===== src/rtl/turtle_boot_loader.sv =====
`default_nettype none
// ============================================================================
// Module   : turtle_boot_loader
// Brief    : Holds the Turtle core in reset, packs a byte stream into
//            instructions, writes them to imem, then releases the core.
//            Optional BOOT_CHECKSUM_EN: last byte is a zero-sum checksum.
// Revision : 1.0 - initial release
// ============================================================================
module turtle_boot_loader #(
    parameter int INST_W        = 16,
    parameter int I_ADDR_W      = 12,
    parameter int RELEASE_DELAY = 2
) (
    input  logic                clk,
    input  logic                reset,
    input  logic                start,
    input  logic                halt,
    input  logic                load_valid,
    output logic                load_ready,
    input  logic [7:0]          load_data,
    input  logic                load_last,
    output logic                imem_we,
    output logic [I_ADDR_W-1:0] imem_waddr,
    output logic [INST_W-1:0]   imem_wdata,
    output logic                core_reset_n,
    output logic                running,
    output logic                load_error
`ifdef BOOT_CHECKSUM_EN
    ,
    output logic                checksum_ok
`endif
);

    localparam int c_INST_BYTES = INST_W / 8;
    localparam int c_MAX_INST   = (2 ** I_ADDR_W) / c_INST_BYTES;
    localparam int c_IDX_W      = (c_INST_BYTES > 1) ? $clog2(c_INST_BYTES) : 1;
    localparam int c_CNT_W      = (RELEASE_DELAY > 1) ? $clog2(RELEASE_DELAY + 1) : 1;

    localparam logic [c_IDX_W-1:0]  c_IDX_LAST  = c_IDX_W'(c_INST_BYTES - 1);
    localparam logic [I_ADDR_W-1:0] c_ADDR_STEP = I_ADDR_W'(c_INST_BYTES);
    localparam logic [I_ADDR_W-1:0] c_LAST_ADDR = I_ADDR_W'((c_MAX_INST - 1) * c_INST_BYTES);
    localparam logic [c_CNT_W-1:0]  c_CNT_LAST  = c_CNT_W'(RELEASE_DELAY - 1);

    typedef enum logic [1:0] {
        ST_IDLE    = 2'd0,
        ST_LOAD    = 2'd1,
        ST_RELEASE = 2'd2,
        ST_RUN     = 2'd3
    } state_t;

    state_t              r_state;
    logic [c_IDX_W-1:0]  r_idx;
    logic [I_ADDR_W-1:0] r_addr;
    logic [INST_W-1:0]   r_buf;
    logic [c_CNT_W-1:0]  r_cnt;
    logic                r_full;

    logic                w_accept;
    logic                w_complete;
    logic [INST_W-1:0]   w_buf_next;
    logic [INST_W-1:0]   w_word;

`ifdef BOOT_CHECKSUM_EN
    logic [7:0]          r_sum;
    logic [7:0]          w_sum;
`endif

    assign load_ready = (r_state == ST_LOAD);

    always_comb begin
        w_accept   = load_valid && load_ready;
        w_buf_next = r_buf;
        for (int k = 0; k < c_INST_BYTES; k++) begin
            if (r_idx == c_IDX_W'(k)) begin
                w_buf_next[8*k +: 8] = load_data;
            end
        end
`ifdef BOOT_CHECKSUM_EN
        // The checksum byte never lands in memory; it only flushes a partial word.
        w_word     = load_last ? r_buf : w_buf_next;
        w_complete = load_last ? (r_idx != '0) : (r_idx == c_IDX_LAST);
        w_sum      = r_sum + load_data;
`else
        w_word     = w_buf_next;
        w_complete = load_last || (r_idx == c_IDX_LAST);
`endif
    end

    always_ff @(posedge clk) begin
        if (reset) begin
            r_state      <= ST_IDLE;
            r_idx        <= '0;
            r_addr       <= '0;
            r_buf        <= '0;
            r_cnt        <= '0;
            r_full       <= 1'b0;
            imem_we      <= 1'b0;
            imem_waddr   <= '0;
            imem_wdata   <= '0;
            core_reset_n <= 1'b0;
            running      <= 1'b0;
            load_error   <= 1'b0;
`ifdef BOOT_CHECKSUM_EN
            r_sum        <= '0;
            checksum_ok  <= 1'b0;
`endif
        end else begin
            imem_we <= 1'b0;
            case (r_state)
                ST_IDLE: begin
                    if (start) begin
                        r_state    <= ST_LOAD;
                        r_idx      <= '0;
                        r_addr     <= '0;
                        r_buf      <= '0;
                        r_full     <= 1'b0;
                        load_error <= 1'b0;
`ifdef BOOT_CHECKSUM_EN
                        r_sum       <= '0;
                        checksum_ok <= 1'b0;
`endif
                    end
                end
                ST_LOAD: begin
                    if (w_accept) begin
                        // Memory full: keep draining the stream but flag it.
                        if (r_full) begin
                            load_error <= 1'b1;
                        end
                        if (w_complete) begin
                            r_buf <= '0;
                            r_idx <= '0;
                            if (!r_full) begin
                                imem_we    <= 1'b1;
                                imem_wdata <= w_word;
                                imem_waddr <= r_addr;
                                r_addr     <= r_addr + c_ADDR_STEP;
                                r_full     <= (r_addr == c_LAST_ADDR);
                            end
                        end else begin
                            r_buf <= w_buf_next;
                            r_idx <= r_idx + c_IDX_W'(1);
                        end
`ifdef BOOT_CHECKSUM_EN
                        r_sum <= w_sum;
                        if (load_last) begin
                            if (w_sum == 8'h00) begin
                                checksum_ok <= 1'b1;
                                r_state     <= ST_RELEASE;
                                r_cnt       <= '0;
                            end else begin
                                load_error <= 1'b1;
                                r_state    <= ST_IDLE;
                            end
                        end
`else
                        if (load_last) begin
                            r_state <= ST_RELEASE;
                            r_cnt   <= '0;
                        end
`endif
                    end
                end
                ST_RELEASE: begin
                    if (r_cnt == c_CNT_LAST) begin
                        r_state      <= ST_RUN;
                        core_reset_n <= 1'b1;
                        running      <= 1'b1;
                    end else begin
                        r_cnt <= r_cnt + c_CNT_W'(1);
                    end
                end
                ST_RUN: begin
                    if (halt) begin
                        r_state      <= ST_IDLE;
                        core_reset_n <= 1'b0;
                        running      <= 1'b0;
                    end else if (start) begin
                        r_state      <= ST_LOAD;
                        core_reset_n <= 1'b0;
                        running      <= 1'b0;
                        r_idx        <= '0;
                        r_addr       <= '0;
                        r_buf        <= '0;
                        r_full       <= 1'b0;
                        load_error   <= 1'b0;
`ifdef BOOT_CHECKSUM_EN
                        r_sum       <= '0;
                        checksum_ok <= 1'b0;
`endif
                    end
                end
                default: r_state <= ST_IDLE;
            endcase
        end
    end

endmodule
`default_nettype wire


===== config.mk =====
export PLATFORM = asap7
export DESIGN_NAME = turtle_boot_loader
export DESIGN_NICKNAME = d
export VERILOG_FILES = /design/src/rtl/turtle_boot_loader.sv
export SDC_FILE = /design/constraint.sdc
export NUM_CORES = 1
export LEC_CHECK = 0
export BUFFER_PORTS_ARGS = -buffer_cell BUFx2_ASAP7_75t_R
export CORE_MARGIN = 1
export CORE_UTILIZATION = 58
export CORNER = WC
export CTS_CLUSTER_DIAMETER = 5
export CTS_CLUSTER_SIZE = 24
export DETAILED_ROUTE_END_ITERATION = 8
export HOLD_SLACK_MARGIN = 5.0
export PLACE_DENSITY_LB_ADDON = 0.1
export SLEW_MARGIN = 5
export SYNTH_ARGS = -nofsm -noshare
export SYNTH_HDL_FRONTEND = slang
export SYNTH_SLANG_ARGS = --single-unit

===== constraint.sdc =====
# times in ps, capacitances in fF
create_clock -name clk -period 470 [get_ports clk]
set_input_delay 141 -clock clk [delete_from_list [all_inputs] [get_ports clk]]
set_output_delay 141 -clock clk [all_outputs]
set_load 10 [all_outputs]

==> impl_metrics.ini, run 1 <==
[outcome]
run_status = finished clean

[synth]
synth-compound-area-share_pct = 26.0
synthesis.nets = 353
yosys-top-cells-area = DFFHQNx1 (41%), OA211x2 (8.1%), AOI211x1 (6.7%)
synth_flop_cell = DFFHQNx1
netlist-cell-type-count = 39
ys_ff_latch = 63
yosysTopAreaCell = DFFHQNx1
syn_avg_cell_area_um2 = 0.132
synth_adder_area_share_pct = 0
async_flop_share_pct = 0
ys_seq_area_share_pct = 41.1
synth_area_um2 = 44.7
synthCells = 339
synth_top_area_share_pct = 41.1
synth_xor_area_share_pct = 0
ys_warn_count = 1
synthSimpleGateAreaFrac_pct = 19.0
synth_comb_area_leader = compound AO/OA/AOI/OAI gates

[sta]
max_slew.worst_pin.slew_ps = 174
period_share_pct = 94.7
grt_setup_unrepaired = no
relSlewSlack_pct = 45.7
setup_slack_ps = 25.0
clock.fmax_ghz = 2.25
fin_crit_ps = 445
hold_violations = 0
whs_ps = 76.0
slew_violations = 0
setup_violations = 0
setup_tns_ps = 0
skew_ps = 8.58

[power]
switchingPower_w = 0.0000787
power.share.clock_pct = 33.2
seq_power_share_pct = 48.6
intPower_w = 0.000194
p_leak_nw = 610
power.density_nw_per_um2 = 5560
share_comb_of_total_power_pct = 18.1
switching_share_pct = 28.8
ir_drop_uv = 1740

[placement]
gp_congestion = 0.554
dp_hpwl_um = 518
io_buffers = 45
place_area_um2 = 47.1
dp_slack_ps = 19.2

[layout]
fin_area_um2 = 49.2
diodes = 0
nNetsFinal = 386
area_delta_synth_final_pct = 10.0
fin_util_pct = 65.1
drive_above_1_share_pct = 37.4

[flow_run]
maxCapViolCount = 0

[min_path]
min-delay-start = r_addr[10]
worstHoldPathType = register to register
min_to = r_addr[10]
whs_path_depth = 1

[floorplanning]
die-area_um2 = 116
die_h_um = 10.8
start_util_pct = 59.1
die_x_um = 10.8
pin_count = 47
rows = 32
coreArea_um2 = 75.6

[critical_path]
crit_type = register to output port
path_cells = INVx3, NAND2x2, INVx5, BUFx4f
ff2ff_path_depth = 5
r2r_start = r_state[1]
r2r_slack_ps = 43
cp-start-kind = register
cp_slowest_cell = DFFHQNx1
worst_ep_required_time_ps = 329
cp.arrival_ps = 304
cp-end-kind = output port
slowest_delay_ps = 98
cp_max_fo = 7
r2r_end = r_idx

[routing]
vias_per_cell = 6.64
wl_m4_um = 58
num_vias = 2930
dr.pass1.iters = 4
m3_wirelength_um = 318
first_iter_violations = 79
wl_per_cell_um = 1.67
dr.max_layer_used = M5
routed_wl_um = 735
m2_length_um = 322
antenna_left = 0
drcViolationCount = 0

[clock_network]
cts.sinks = 63
clock_latency_ps = 94
root_buffer = BUFx2
cts_inserted_buffers = 9
htreeDepth = 3
cts_buffer_depth = 2
clk_pin_slew_ps = 47
cts_tree = done

[global_route]
grt_pass1_vias = 2808
grt_pass1_wl_mm = 1.21
grt_max_degree = 34
grt_overflow = 0
grt_use_total_pct = 8.32
kinds of logic (layout without fill, tap and decap cells):
kind of cell	Yosys count	in the layout
other	1	1
buffers and inverters	94	132
AOI/OAI and AO/OA	92	92
and+or+nand+nor	89	89
DFF	63	63
area by class of cell:
type	instances	area, um2
clock buffer	15	1.63
tap	64	1.87
fill	433	26.4
clock inverter	1	0.0729
inverter	56	2.60
multi-input combinational	181	20.1
tie	1	0.0437
timing repair buffer	60	4.48
sequential	63	18.4
worst max-delay path: cells and delay by family (launching register included):
kind	cells	cell delay [ps]
flip-flops	1	98
buffers and inverters	3	84
AND/OR/NAND/NOR	1	26
synth_stat cells (all sizes together) (3+ instances only):
master / n
AOI21: 6
OA21: 10
NOR2: 15
BUF: 38
OR4: 4
AO21: 9
AOI211: 17
OA211: 31
AND2: 12
AO32: 4
DFFHQN: 63
OR3: 9
OAI21: 3
OR2: 3
NAND2: 31
INV: 56
AO22: 9
AND3: 7
state kept, by name (all words and copies together) (netlist names):
name and flops:
running 1, r_idx 1, r_state 2, r_addr 11
r_full 1, load_error 1, r_cnt 2, imem_waddr 11
r_buf 16, imem_wdata 16, imem_we 1
cells in the final DEF, fill, tap and decap left out, drive strengths merged, types with 3 or more instances in the layout:
cell    count
BUF        75
DFFHQN     63
INV        57
OA211      31
NAND2      31
AOI211     17
NOR2       15
AND2       12
OA21       10
AO21        9
OR3         9
AO22        9
AND3        7
AOI21       6
AO32        4
OR4         4
OAI21       3
OR2         3
how the worst max path moves through the flow:
stage / from / end / slack [ps] / cells past startpoint
floorplan: load_valid / r_buf[1] / 47 / 6
global placement: start / r_buf[2] / 27 / 7
detailed placement: start / r_buf[5] / 19 / 7
CTS: r_state[0] / load_ready / 8 / 4
global route: r_state[0] / load_ready / 12 / 4
finish: r_state[0] / load_ready / 25 / 4
metrics by stage:
| step | total power (W) | instances |
|---|---|---|
| 2_1_floorplan | 0.000182 | 339 |
| 3_3_place_gp | 0.000187 | 421 |
| 3_5_place_dp | 0.000187 | 421 |
| 4_1_cts | 0.000274 | 440 |
| 5_1_grt | 0.000281 | 441 |
| 6_report | 0.000273 | 441 |
what timing repair did:
action,4_1_cts,5_1_grt
hold buffers,0,0
gates resized for setup,1,1
setup buffers,3,1
endpoints found under the setup margin,1,1
pin swaps,1,0
metal layers:
layer | track usage, % | vias to the layer above
M1 | - | 1192
M2 | 19.6 | 1562
M3 | 14.6 | 137
M4 | 2.96 | 39
M5 | 3.96 | 0
M6 | 0 | 0
M7 | 0 | -
power by group through the flow:
| stage | clock network, W | registers [W] | logic [W] |
|---|---|---|---|
| 6_report | 0.0000908 | 0.000133 | 0.0000496 |
| 3_3_place_gp | 0 | 0.000138 | 0.0000485 |
| 3_5_place_dp | 0 | 0.000138 | 0.0000488 |
| 2_1_floorplan | 0 | 0.000138 | 0.0000437 |
| 4_1_cts | 0.0000916 | 0.000133 | 0.0000496 |
| 5_1_grt | 0.0000958 | 0.000133 | 0.0000519 |
No activity file was read; power rests on OpenSTA's default activity.
==> run 2, diff against run 1 <==
CORE_UTILIZATION = 52   (was 58)
clock period = 400 ps   (was 470 ps; I/O delays follow)
==> run 2 against run 1 <==
Compared with the run above: the run now ends with setup timing unresolved; final cell count up 6.3%; combinational power up 32%; critical path depth unchanged; non-clock buffer count up 23; first-iteration DRC count down 53%; worst setup slack worse by 32 ps; design area up 6.4%; largest cell class unchanged; largest power group unchanged.
==> impl_metrics.ini, run 2 (synthesis gave the netlist of run 1 again) <==
[global_route]
grt_max_degree = 29
grt_overflow = 0
grt_pass1_wl_mm = 1.26
grt_use_total_pct = 7.78
grt_pass1_vias = 2802

[critical_path]
cp_max_fo = 2
crit_type = register to output port
path_buf_inv = 3
path_cells = INVx3, NAND2x2, INVx5, BUFx12f
r2r_end = r_buf[1]
r2r_slack_ps = 10
cp_top_family = flip-flops
ff2ff_path_depth = 7
cp_slowest_cell = DFFHQNx1
r2r_start = r_state[0]
cp.arrival_ps = 287
cp-end-kind = output port
slowest_delay_ps = 98
cp-start-kind = register
crit_path_start = r_state[0]
worst_ep_required_time_ps = 280

[clock_network]
root_buffer = BUFx2
cts_buffer_depth = 2
cts_tree = done
htreeDepth = 3
clk_pin_slew_ps = 50
cts.sinks = 63
clock_latency_ps = 95
cts_inserted_buffers = 9

[min_path]
whs_path_depth = 2
worstHoldPathType = primary input to register
min-delay-start = reset
min_to = r_cnt[1]

[floorplanning]
coreArea_um2 = 84.8
die-area_um2 = 127
start_util_pct = 52.7
pin_count = 47
die_h_um = 11.3
rows = 34
die_x_um = 11.3

[sta]
skew_ps = 9.78
setup_violations = 1
max_slew.worst_pin.slew_ps = 135
grt_setup_unrepaired = yes
hold_violations = 0
setup_tns_ps = -7.20
slew_violations = 0
period_share_pct = 102
setup_slack_ps = -7.20
relSlewSlack_pct = 57.9
fin_crit_ps = 407
whs_ps = 61.7
clock.fmax_ghz = 2.46

[routing]
wl_m4_um = 67
m3_wirelength_um = 328
dr.pass1.iters = 4
num_vias = 3002
m2_length_um = 346
wl_per_cell_um = 1.64
first_iter_violations = 37
drcViolationCount = 0
routed_wl_um = 770
antenna_left = 0
vias_per_cell = 6.40

[layout]
diodes = 0
area_delta_synth_final_pct = 17.1
fin_area_um2 = 52.3
final_cell_mix = BUFx2 (63), DFFHQNx1 (63), INVx1 (53), OA211x2 (31), NAND2x1 (30)
nNetsFinal = 410
reg_top3 = imem_wdata x16, r_buf x16
multiInputGateArea_um2 = 20.5
nFillCells = 444
drive_above_1_share_pct = 41.4
seqCellArea_um2 = 18.4

[outcome]
violations = setup timing
run_status = finished, violations left

[power]
p_leak_nw = 690
power.total_w = 0.000341
ir_drop_uv = 1940
power.density_nw_per_um2 = 6520

[flow_run]
maxCapViolCount = 0

[placement]
io_buffers = 45
gp_congestion = 0.539
dp_slack_ps = -5.82
dp_hpwl_um = 546
place_area_um2 = 48.7
[run 2: cell count changes in the layout (fill, tap and decap cells not counted), sizes merged]
| cell | change |
|---|---|
| AND3 | +1 |
| BUF | +22 |
| INV | +1 |
[run 2: worst max-delay path by stage]
stage	to	slack [ps]	depth (start not counted)
2_1_floorplan	r_addr[8]	-4	6
3_3_place_gp	r_idx	-4	4
3_5_place_dp	r_buf[7]	-6	7
4_1_cts	load_ready	-11	4
5_1_grt	load_ready	-23	4
6_report	load_ready	-7	4
[run 2: layer usage]
layer	vias up	part of all wire [%]	track usage, %
M1	1241	-	-
M2	1590	45	19.4
M3	135	43	13.1
M4	36	8.7	3.10
M5	0	3.6	2.85
M6	0	0	0
M7	-	0	0
[run 2: cell type report]
| type | instances | area share [%] |
|---|---|---|
| clock inverter | 2 | 0.334 |
| sequential | 63 | 35.1 |
| tie | 1 | 0.0836 |
| clock buffer | 14 | 3.40 |
| multi-input combinational | 182 | 39.1 |
| timing repair buffer | 83 | 13.2 |
| tap | 68 | 3.79 |
| inverter | 56 | 4.96 |
[run 2: timing repair]
item                       in CTS  in global routing
hold buffers                    0                  0
setup endpoints to repair       3                 56
gates cloned                    0                  1
pin swaps                       1                  3
setup buffers                   4                  5
resized for setup               8                 22
[run 2: per-stage QoR]
stage / cells / utilization (%)
2_1_floorplan: 339 / -
3_3_place_gp: 443 / 57.4
3_5_place_dp: 443 / 57.4
4_1_cts: 463 / 60.4
5_1_grt: 469 / 61.7
6_report: 469 / 61.7
[run 2: power breakdown]
part	internal [W]	switching [W]	total (W)
clock	0.0000658	0.0000538	0.000120
combinational	0.0000248	0.0000402	0.0000655
sequential	0.000153	0.00000276	0.000156
total	0.000243	0.0000968	0.000341
